`config.mk`:
```
export PLATFORM = asap7
export DESIGN_NAME = shift_seq_unit
export DESIGN_NICKNAME = d
export VERILOG_FILES = /design/src/rtl/shift_seq_unit.sv
export SDC_FILE = /design/constraint.sdc
export NUM_CORES = 1
export LEC_CHECK = 0
export ABC_AREA = 1
export BUFFER_PORTS_ARGS = -buffer_cell BUFx4_ASAP7_75t_R
export CAP_MARGIN = 20
export CORE_UTILIZATION = 54
export CORNER = TC
export DETAILED_ROUTE_END_ITERATION = 8
export PLACE_DENSITY = 0.82
export SYNTH_ARGS = -nofsm -noshare
export SYNTH_HDL_FRONTEND = slang
export SYNTH_SLANG_ARGS = --single-unit
```
`constraint.sdc`:
```
# times in ps, capacitances in fF
create_clock -name clk -period 220 [get_ports clk]
set_input_delay 22 -clock clk [delete_from_list [all_inputs] [get_ports clk]]
set_output_delay 22 -clock clk [all_outputs]
set_load 10 [all_outputs]
```
`src/rtl/shift_seq_unit.sv`:
```
// rtl/shift_seq_unit.sv - multi-cycle, multi-mode sequential shifter with start/busy/done handshake (optional rotate: SHIFT_SEQ_ROTATE_EN)
module shift_seq_unit #(
  parameter int WIDTH = 8,
  parameter int CNT_W = $clog2(WIDTH + 1)
) (
  input  logic             clk,
  input  logic             rst_n,
  input  logic             start,
  input  logic [1:0]       mode,
  input  logic [CNT_W-1:0] amount,
  input  logic [WIDTH-1:0] data_in,
  input  logic             fill,
  output logic [WIDTH-1:0] data_out,
  output logic             out,
  output logic             out_valid,
  output logic             busy,
  output logic             done
);

  typedef enum logic [1:0] {
    S_IDLE  = 2'd0,
    S_SHIFT = 2'd1,
    S_DONE  = 2'd2
  } state_t;

  localparam logic [CNT_W-1:0] WIDTH_C = CNT_W'(WIDTH);
  localparam logic [CNT_W-1:0] ONE_C   = CNT_W'(1);

  localparam logic [1:0] MODE_LSR = 2'b01;
  localparam logic [1:0] MODE_ASR = 2'b10;
  localparam logic [1:0] MODE_ROL = 2'b11;

  state_t           state_q, state_d;
  logic [WIDTH-1:0] data_q, data_d;
  logic             out_q, out_d;
  logic             out_valid_q, out_valid_d;
  logic [1:0]       mode_q, mode_d;
  logic [CNT_W-1:0] rem_q, rem_d;

  // Next-state and datapath: load on accepted start, one shift per SHIFT cycle
  always_comb begin
    state_d     = state_q;
    data_d      = data_q;
    out_d       = out_q;
    out_valid_d = 1'b0;
    mode_d      = mode_q;
    rem_d       = rem_q;
    case (state_q)
      S_IDLE: begin
        if (start) begin
          data_d  = data_in;
          mode_d  = mode;
          rem_d   = (amount > WIDTH_C) ? WIDTH_C : amount;
          state_d = (amount == '0) ? S_DONE : S_SHIFT;
        end
      end
      S_SHIFT: begin
        out_valid_d = 1'b1;
        rem_d       = rem_q - ONE_C;
        case (mode_q)
          MODE_LSR: begin
            out_d  = data_q[0];
            data_d = {fill, data_q[WIDTH-1:1]};
          end
          MODE_ASR: begin
            out_d  = data_q[0];
            data_d = {data_q[WIDTH-1], data_q[WIDTH-1:1]};
          end
`ifdef SHIFT_SEQ_ROTATE_EN
          MODE_ROL: begin
            out_d  = data_q[WIDTH-1];
            data_d = {data_q[WIDTH-2:0], data_q[WIDTH-1]};
          end
`endif
          // Logical left; also mode 11 when rotate is not built
          default: begin
            out_d  = data_q[WIDTH-1];
            data_d = {data_q[WIDTH-2:0], fill};
          end
        endcase
        if (rem_q == ONE_C) begin
          state_d = S_DONE;
        end
      end
      S_DONE: begin
        state_d = S_IDLE;
      end
      default: begin
        state_d = S_IDLE;
      end
    endcase
  end

  // State and working registers; reset abandons any operation in flight
  always_ff @(posedge clk) begin
    if (!rst_n) begin
      state_q     <= S_IDLE;
      data_q      <= '0;
      out_q       <= 1'b0;
      out_valid_q <= 1'b0;
      mode_q      <= 2'b00;
      rem_q       <= '0;
    end else begin
      state_q     <= state_d;
      data_q      <= data_d;
      out_q       <= out_d;
      out_valid_q <= out_valid_d;
      mode_q      <= mode_d;
      rem_q       <= rem_d;
    end
  end

  assign data_out  = data_q;
  assign out       = out_q;
  assign out_valid = out_valid_q;
  assign busy      = (state_q != S_IDLE);
  assign done      = (state_q == S_DONE);

endmodule

```
`asap7_excerpts/config.mk`:
```
# Some lines of asap7/config.mk
# The design's config.mk overrides what is set with ?=.
export DONT_USE_CELLS          = *x1p*_ASAP7* *xp*_ASAP7*
export DONT_USE_CELLS          += SDF* ICG*
export MIN_ROUTING_LAYER       ?= M2
export MIN_CLK_ROUTING_LAYER   ?= M4
export MAX_ROUTING_LAYER       ?= M7
```
`asap7_excerpts/tech.lef`:
```
# Some lines of asap7/lef/asap7_tech_1x_201209.lef
LAYER M2
  TYPE ROUTING ;
  DIRECTION HORIZONTAL ;
  WIDTH 0.018 ;
  PITCH 0.045 0.036 ;
END M2
LAYER M3
  TYPE ROUTING ;
  DIRECTION VERTICAL ;
  PITCH 0.036 ;
  WIDTH 0.018 ;
END M3
LAYER M4
  TYPE ROUTING ;
  DIRECTION HORIZONTAL ;
  PITCH 0.048 ;
  WIDTH 0.024 ;
END M4
LAYER M5
  TYPE ROUTING ;
  DIRECTION VERTICAL ;
  PITCH 0.048 ;
  WIDTH 0.024 ;
END M5
LAYER M6
  TYPE ROUTING ;
  DIRECTION HORIZONTAL ;
  PITCH 0.064 ;
  WIDTH 0.032 ;
END M6
LAYER M7
  TYPE ROUTING ;
  DIRECTION VERTICAL ;
  PITCH 0.064 ;
  WIDTH 0.032 ;
  TYPE ROUTING ;
  DIRECTION VERTICAL ;
END M7
# Some lines of asap7/lef/asap7sc7p5t_28_R_1x_220121a.lef
SITE asap7sc7p5t
  CLASS CORE ;
  SIZE 0.054 BY 0.270 ;
END asap7sc7p5t
```
`asap7_excerpts/setRC.tcl`:
```
# Some lines of asap7/setRC.tcl
# Resistance in kohm and capacitance in fF, per um of wire. Final timing uses extracted values instead.
set_layer_rc -layer M2 -resistance 4.62311E-02 -capacitance 1.84542E-01
set_layer_rc -layer M3 -resistance 3.63251E-02 -capacitance 1.53955E-01
set_layer_rc -layer M4 -resistance 2.03083E-02 -capacitance 1.89434E-01
set_layer_rc -layer M5 -resistance 1.93005E-02 -capacitance 1.71593E-01
set_layer_rc -layer M6 -resistance 1.18619E-02 -capacitance 1.76146E-01
set_layer_rc -layer M7 -resistance 1.25311E-02 -capacitance 1.47030E-01
set_wire_rc -signal -resistance 3.23151E-02 -capacitance 1.73323E-01
set_wire_rc -clock -resistance 5.13971E-02 -capacitance 1.44549E-01
```
`asap7_excerpts/cells.lib`:
```
/* Excerpt of the cell library that the flow read, with its values unchanged. Cells: for some kinds
   of gate, the type with the most total area after synthesis. It also covers part of the worst
   setup path after synthesis. Some of that path's arcs have their delay table, in full. The other
   tables are samples, cut to their first index points. Units and nominal conditions, the same in
   each file, are given once. Everything else is left out. */
/* asap7/lib/NLDM/asap7sc7p5t_AO_RVT_TT_nldm_211120.lib.gz */
library (asap7sc7p5t_AO_RVT_TT_nldm_211120) {
  delay_model : table_lookup;
  capacitive_load_unit (1,ff);
  leakage_power_unit : "1pW";
  time_unit : "1ps";
  voltage_unit : "1V";
  input_threshold_pct_fall : 50;
  input_threshold_pct_rise : 50;
  nom_temperature : 25;
  nom_voltage : 0.7;
  output_threshold_pct_fall : 50;
  output_threshold_pct_rise : 50;
  slew_lower_threshold_pct_fall : 10;
  slew_lower_threshold_pct_rise : 10;
  slew_upper_threshold_pct_fall : 90;
  slew_upper_threshold_pct_rise : 90;
  operating_conditions (PVT_0P7V_25C) {
    process : 1;
    temperature : 25;
    voltage : 0.7;
  }
  power_lut_template (power_template_7x7_x1) {
    variable_1 : input_transition_time;
    variable_2 : total_output_net_capacitance;
  }
  cell (AOI21x1_ASAP7_75t_R) {
    area : 0.11664;
    leakage_power () {
      value : 126.959;
    }
    pin (Y) {
      direction : output;
      function : "(!A1 * !B) + (!A2 * !B)";
      max_capacitance : 23.04;
      internal_power () {
        related_pin : "B";
        when : "(!A1 * !A2)";
        rise_power (power_template_7x7_x1) {
          index_1 ("5, 10");
          index_2 ("0.36, 0.72");
          values ( \
            "0.253657, 0.257604", \
            "0.247912, 0.252821" \
          );
        }
      }
    }
    pin (A1) {
      direction : input;
      capacitance : 1.11252;
      rise_capacitance : 1.09883;
      fall_capacitance : 1.11252;
    }
    pin (A2) {
      direction : input;
      capacitance : 0.963289;
      rise_capacitance : 0.963289;
      fall_capacitance : 0.962465;
    }
    pin (B) {
      direction : input;
      capacitance : 1.13437;
      rise_capacitance : 1.13437;
      fall_capacitance : 1.1324;
    }
  }
}
/* asap7/lib/NLDM/asap7sc7p5t_OA_RVT_TT_nldm_211120.lib.gz */
library (asap7sc7p5t_OA_RVT_TT_nldm_211120) {
  lu_table_template (delay_template_7x7_x1) {
    variable_1 : input_net_transition;
    variable_2 : total_output_net_capacitance;
  }
  cell (OAI21x1_ASAP7_75t_R) {
    area : 0.11664;
    leakage_power () {
      value : 140.085;
    }
    pin (Y) {
      direction : output;
      function : "(!A1 * !A2) + (!B)";
      max_capacitance : 46.08;
      timing () {
        related_pin : "A2";
        timing_sense : negative_unate;
        timing_type : combinational;
        cell_fall (delay_template_7x7_x1) {
          index_1 ("5, 10, 20, 40, 80, 160, 320");
          index_2 ("0.72, 1.44, 2.88, 5.76, 11.52, 23.04, 46.08");
          values ( \
            "7.93771, 10.0274, 14.1564, 22.3488, 38.6922, 71.3622, 136.674", \
            "9.15038, 11.2579, 15.4091, 23.6117, 39.9646, 72.624, 137.934", \
            "11.1191, 13.4981, 17.8524, 26.0543, 42.4635, 75.1129, 140.378", \
            "14.0621, 16.9359, 21.9755, 30.9006, 47.2554, 79.7916, 145.194", \
            "17.9028, 21.7487, 28.0838, 38.6772, 56.7831, 89.4328, 155.082", \
            "22.6691, 27.8013, 36.4449, 50.1675, 72.1214, 108.749, 174.267", \
            "28.2211, 35.3071, 47.0391, 65.5644, 94.2023, 138.655, 212.516" \
          );
        }
      }
    }
    pin (A1) {
      direction : input;
      capacitance : 1.1124;
      rise_capacitance : 1.1124;
      fall_capacitance : 1.09705;
    }
    pin (A2) {
      direction : input;
      capacitance : 0.952497;
      rise_capacitance : 0.952497;
      fall_capacitance : 0.952422;
    }
    pin (B) {
      direction : input;
      capacitance : 1.25069;
      rise_capacitance : 1.24855;
      fall_capacitance : 1.25069;
    }
  }
}
/* asap7/lib/NLDM/asap7sc7p5t_SEQ_RVT_TT_nldm_220123.lib */
library (asap7sc7p5t_SEQ_RVT_TT_nldm_220123) {
  lu_table_template (delay_template_7x7) {
    variable_1 : input_net_transition;
    variable_2 : total_output_net_capacitance;
  }
  power_lut_template (passive_power_template_7x1) {
    variable_1 : input_transition_time;
  }
  cell (DFFHQNx1_ASAP7_75t_R) {
    area : 0.2916;
    leakage_power () {
      value : 229.737;
    }
    pin (QN) {
      direction : output;
      function : "IQN";
      max_capacitance : 46.08;
      timing () {
        related_pin : "CLK";
        timing_sense : non_unate;
        timing_type : rising_edge;
        cell_fall (delay_template_7x7) {
          index_1 ("5, 10, 20, 40, 80, 160, 320");
          index_2 ("0.72, 1.44, 2.88, 5.76, 11.52, 23.04, 46.08");
          values ( \
            "45.3965, 50.6291, 58.9449, 71.3712, 92.0028, 130.155, 205.035", \
            "47.1353, 52.3665, 60.6831, 73.1098, 93.7363, 131.906, 206.78", \
            "50.4067, 55.6394, 63.9543, 76.3841, 97.0178, 135.181, 210.049", \
            "56.0443, 61.2689, 69.5821, 82.014, 102.663, 140.816, 215.688", \
            "63.7522, 69.0054, 77.3232, 89.7627, 110.403, 148.556, 223.446", \
            "74.2208, 79.4393, 87.7537, 100.194, 120.85, 159.017, 233.905", \
            "88.24, 93.4425, 101.744, 114.199, 134.848, 173.039, 247.907" \
          );
        }
      }
    }
    pin (CLK) {
      direction : input;
      capacitance : 0.474736;
      rise_capacitance : 0.474467;
      fall_capacitance : 0.474736;
      internal_power () {
        when : "(!D * !QN)";
        fall_power (passive_power_template_7x1) {
          index_1 ("5, 10, 20");
          values ( \
            "0.573837, 0.570405, 0.564506" \
          );
        }
      }
    }
    pin (D) {
      direction : input;
      capacitance : 0.558822;
      rise_capacitance : 0.558822;
      fall_capacitance : 0.555706;
    }
    ff (IQN,IQNN) {
      clocked_on : "CLK";
      next_state : "!D";
    }
  }
}
/* asap7/lib/NLDM/asap7sc7p5t_SIMPLE_RVT_TT_nldm_211120.lib.gz */
library (asap7sc7p5t_SIMPLE_RVT_TT_nldm_211120) {
  lu_table_template (delay_template_7x7_x1) {
    variable_1 : input_net_transition;
    variable_2 : total_output_net_capacitance;
  }
  cell (NOR2x1_ASAP7_75t_R) {
    area : 0.08748;
    pin (Y) {
      direction : output;
      function : "(!A * !B)";
      max_capacitance : 46.08;
      timing () {
        related_pin : "A";
        timing_sense : negative_unate;
        timing_type : combinational;
        cell_rise (delay_template_7x7_x1) {
          index_1 ("5, 10, 20, 40, 80, 160, 320");
          index_2 ("0.72, 1.44, 2.88, 5.76, 11.52, 23.04, 46.08");
          values ( \
            "9.49606, 12.3667, 18.0219, 29.2492, 51.6506, 96.4158, 185.878", \
            "11.0345, 13.9278, 19.6124, 30.8605, 53.2708, 98.0424, 187.542", \
            "13.4771, 16.6966, 22.4117, 33.688, 56.1423, 100.93, 190.424", \
            "16.7342, 20.6124, 27.3509, 39.1046, 61.6119, 106.296, 196.011", \
            "20.8504, 25.9927, 34.468, 48.3573, 72.3288, 116.989, 206.751", \
            "25.2769, 32.434, 43.7216, 61.7229, 90.5384, 138.6, 228.136", \
            "29.8446, 39.6717, 55.2448, 79.5158, 115.908, 174.668, 271.132" \
          );
        }
      }
    }
    pin (A) {
      direction : input;
      capacitance : 1.00136;
      rise_capacitance : 0.963743;
      fall_capacitance : 1.00136;
    }
    pin (B) {
      direction : input;
      capacitance : 1.01718;
      rise_capacitance : 1.01718;
      fall_capacitance : 1.01471;
    }
  }
}
```
# Cells and area after synthesis, for the excerpt's cell types
[synth_cell_usage] cell="DFFHQNx1" n=18 area_um2=5.249
[synth_cell_usage] cell="AOI21x1" n=32 area_um2=3.732
[synth_cell_usage] cell="OAI21x1" n=16 area_um2=1.866
[synth_cell_usage] cell="NOR2x1" n=7 area_um2=0.612
[synth_cell_usage] cell="other types (21)" n=72 area_um2=6.226
[synth_cell_usage] cell="total" n=145 area_um2=17.686

# Worst setup path after synthesis, arc by arc
# OpenSTA, ideal clock, no wires.
[synth_launch] kind="reg2reg" launch_clock_arrival_ps=0.0
[synth_path_arcs] cell="DFFHQNx1" pins="CLK -> QN" edge_in_out="rise -> fall" input_slew_ps=0.0 load_cap_fF=4.06 arc_delay_ps=62.3
[synth_path_arcs] cell="INVx3" pins="A -> Y" edge_in_out="fall -> rise" input_slew_ps=42.4 load_cap_fF=5.13 arc_delay_ps=22.3
[synth_path_arcs] cell="OAI21x1" pins="A2 -> Y" edge_in_out="rise -> fall" input_slew_ps=25.6 load_cap_fF=2.83 arc_delay_ps=18.8
[synth_path_arcs] cell="BUFx6f" pins="A -> Y" edge_in_out="fall -> fall" input_slew_ps=32.6 load_cap_fF=6.92 arc_delay_ps=28.1
[synth_path_arcs] cell="NOR2x1" pins="A -> Y" edge_in_out="fall -> rise" input_slew_ps=13.2 load_cap_fF=2.05 arc_delay_ps=17.2
[synth_path_arcs] cell="OAI21x1" pins="A2 -> Y" edge_in_out="rise -> fall" input_slew_ps=25.5 load_cap_fF=1.13 arc_delay_ps=13.4
[synth_path_arcs] cell="AOI21x1" pins="B -> Y" edge_in_out="fall -> rise" input_slew_ps=24.5 load_cap_fF=0.56 arc_delay_ps=15.0
[synth_path_end] arrival_ps=177.2 t_required_ps=198.9 setup_slack_ps=21.8

==> results.txt <==
----------------------------------------------------
[Status]
  Run status ... finished clean

[Power and ir drop]
  Sw Ratio ... 43.3%
  Part of the total power dissipated in the clock network ... 13.4%
  Net Sw Power ... 0.000142 W
  Logic pwr share ... 48.2%
  Reg power frac ... 38.5%
  Maximum VDD drop ... 8.20 mV
  Ratio of total power to cell area ... 15100 nW/um^2
  Static leakage ... 17.7 nW
  Cell internal power dissipation ... 0.000186 W

[Critical path]
  Worst r2r src ... state_q[0]
  Slowest-stage cell, CP ... DFFHQNx1_ASAP7_75t_R
  Sequence of cells on the critical path ... AND2x2 > INVx1 > BUFx4
  Launching instance or port of the critical path ... state_q[0]
  Kind of end point of the critical path ... primary output
  Critical path's largest stage delay ... 69 ps
  Setup crit end ... busy
  Data arrival time of the worst path ... 190 ps
  Worst Reg-to-Reg Cells ... 6
  Setup crit start kind ... register
  Data required time at the worst endpoint ... 198 ps
  Reg2reg end ... data_out[0]
  Register-to-register setup slack ... 16 ps
  Maximum fanout encountered on the critical timing path ... 3
  Worst Setup Path Type ... register to primary output

[Die]
  Area of the core ... 30.6 um^2
  Placement row count ... 20
  Die height ... 7.72 um
  Number of top-level pins ... 30
  Initial Util ... 57.8%
  Width of the die ... 7.72 um
  Die ar. ... 59.6 um^2

[Yosys]
  Post-synthesis simple-gate area fraction ... 15.0%
  Share of the synthesized area in compound gates (AO/OA/AOI/OAI) ... 41.0%
  Synth Flop Type ... DFFHQNx1_ASAP7_75t_R
  Async set-or-reset flop fraction in the synthesized netlist ... 0%
  Net Count, Synth ... 163
  Number of warnings reported in the yosys synthesis log ... 1
  Post-Syn Area per Cell ... 0.122 um^2
  Sequential element share of the synthesized area ... 29.7%
  Flops & latches, synth ... 18
  Combined area of all synthesized cells ... 17.7 um^2
  XOR/XNOR Fraction of Synth Area ... 1.81%
  Adder-cell area share of the yosys netlist ... 0%
  Instance count of the mapped netlist ... 145
  Main combinational cell family by area after synthesis ... compound AO/OA/AOI/OAI gates
  Count of unique library cells instantiated by Yosys ... 25

[STA]
  Tightest slew margin relative to the limit ... 63.6%
  TNS Setup ... 0 ps
  Number of failing setup endpoints in the final timing report ... 0
  Achievable frequency ... 4720 MHz
  Total count of hold-check failures in the final report ... 0
  Setup repair after global routing missed its margin ... no
  Total count of max-transition violations in the final report ... 0
  Setup clock skew after layout ... 4.43 ps
  Actual transition at the worst max-transition pin ... 117 ps
  Fin crit period ... 212 ps
  Tcrit/Tclk final ... 96.2%

[Finish]
  Number of nets in the layout ... 196
  Proportion of layout cells with a drive suffix above 1 ... 30.1%
  Final antenna diode count ... 0
  End-of-flow core utilization ... 71.1%
  Area added between synthesis and finish ... 23.1%
  Number of inserted filler cells in the final layout ... 178

[Placed design]
  Number of input and output port buffers inserted ... 29
  HPWL reported at the end of detailed placement ... 267 um
  Weighted congestion reported at the end of routability-driven placement ... 0.508

[Detailed routing]
  Wire per inst ... 1.49 um
  Total wire length ... 321 um
  Pre-Repair DR Iteration Count ... 3
  DRC Markers ... 0
  Via count normalized by instance count ... 5.99
  First DRT Iteration DRCs ... 24
  Antenna-violating nets left ... 0
  Vias after detailed routing ... 1294

[GRT]
  Total track usage ... 7.24%
  Pin count of the biggest net entering global routing ... 14
  Number of global-route vias before repair ... 1304
  Global-route wire length before repair ... 560 um
  Global route overflow ... 0

[CTS]
  TritonCTS clock tree ... done
  H-tree lvl count ... 1
  Clock Path Buffers ... 2
  Register clock-pin slew on the reported worst setup and hold paths ... 32 ps
  Clock root cell ... BUFx2_ASAP7_75t_R
  Worst-skew pair later-pin latency ... 45 ps
  CTS buffer count ... 3
  Clock tree sinks ... 18

[Worst hold path]
  Class of the most critical hold timing path ... input port to register

[Run]
  Maxcap violations ... 0

----------------------------------------------------
## metal layers
metal  routed length, um  track usage (%)  vias up
M5                    13             2.22        0
M4                    28             2.45       15
M7                     0                0        -
M1                     -                -      536
M6                     0                0        0
M3                   151             14.3       60
M2                   128             16.4      683
## power by group through the flow
stage	Clock [W]	Sequential, W	Combinational [W]
final	0.0000438	0.000126	0.000158
after global routing	0.0000459	0.000127	0.000165
after CTS	0.0000439	0.000126	0.000159
after detailed placement	0	0.000131	0.000157
after global placement	0	0.000130	0.000155
after floorplan	0	0.000130	0.000130
## sequential cells by signal (all words and copies together) (netlist names)
register and count:
mode_q 2, state_q 2, rem_q 4, out 1
data_out 8, out_valid 1
## how the worst min path moves through the flow
stage / from / slack (ps) / depth (start not counted) / end
after floorplan: mode[0] / 28 / 2 / mode_q[0]
after global placement: mode[0] / 54 / 3 / mode_q[0]
after detailed placement: mode[0] / 55 / 3 / mode_q[0]
after CTS: mode[0] / 2 / 3 / mode_q[0]
after global routing: mode[0] / 0.2 / 3 / mode_q[0]
final: mode[0] / 1 / 3 / mode_q[0]
## area by class of cell
class                           count  area, um^2  area share [%]
Clock buffer                        3       0.219            1.00
Sequential cell                    18        5.26            24.2
Timing Repair Buffer               36        3.75            17.2
Tap cell                           40        1.17            5.36
Multi-Input combinational cell     94        10.2            47.0
Inverter                           25        1.15            5.29
## Yosys cell counts, types with 2 or more instances
master                count  area, um^2
BUFx6f_ASAP7_75t_R        3       0.437
INVx2_ASAP7_75t_R         2       0.117
DFFHQNx1_ASAP7_75t_R     18        5.25
BUFx3_ASAP7_75t_R         2       0.175
AO21x1_ASAP7_75t_R       11       0.962
NAND3x1_ASAP7_75t_R       2       0.321
OAI21x1_ASAP7_75t_R      16        1.87
INVx1_ASAP7_75t_R        22       0.962
AOI21x1_ASAP7_75t_R      32        3.73
NAND2x1_ASAP7_75t_R      12        1.05
OA21x2_ASAP7_75t_R        5       0.510
NOR2x1_ASAP7_75t_R        7       0.612
## cells in the final DEF, fill, tap and decap left out, drive strengths merged, types with 2 or more instances in the layout
master   n
OA21     5
BUF     39
INV     25
AO21    11
AOI21   32
NAND2   13
DFFHQN  18
OAI21   16
NAND3    2
NOR2     7
## metrics by stage
stage          area, um^2  worst slack (ps)  total power, W  hold slack (ps)  std cells
3_5_place_dp         21.4              17.4        0.000288             55.0        212
6_report             21.8              8.26        0.000328             1.13        216
5_1_grt              21.8              3.37        0.000338            0.213        216
3_3_place_gp         21.4              20.6        0.000286             54.1        212
2_1_floorplan        17.7              21.8        0.000260             28.3        145
4_1_cts              21.8              8.13        0.000329             2.00        216
## cell families after synthesis
group	count (synthesis)
and+or+nand+nor	27
buffers and inverters	33
DFF	18
AOI/OAI and AO/OA	65
xor gates and xnor gates	2
## worst max-delay path, delay by kind of cell, from the launching register on
| family | cells | cell delay (ps) |
|---|---|---|
| flops | 1 | 69 |
| buf+inv | 2 | 44 |
| simple gates | 1 | 30 |
## repair_timing
item                                    in CTS  in global routing
setup buffers                                1                  0
resized for setup                            1                  0
hold buffers                                 0                  0
endpoints found under the setup margin       1                  0
(Power assumes the default switching activity.)
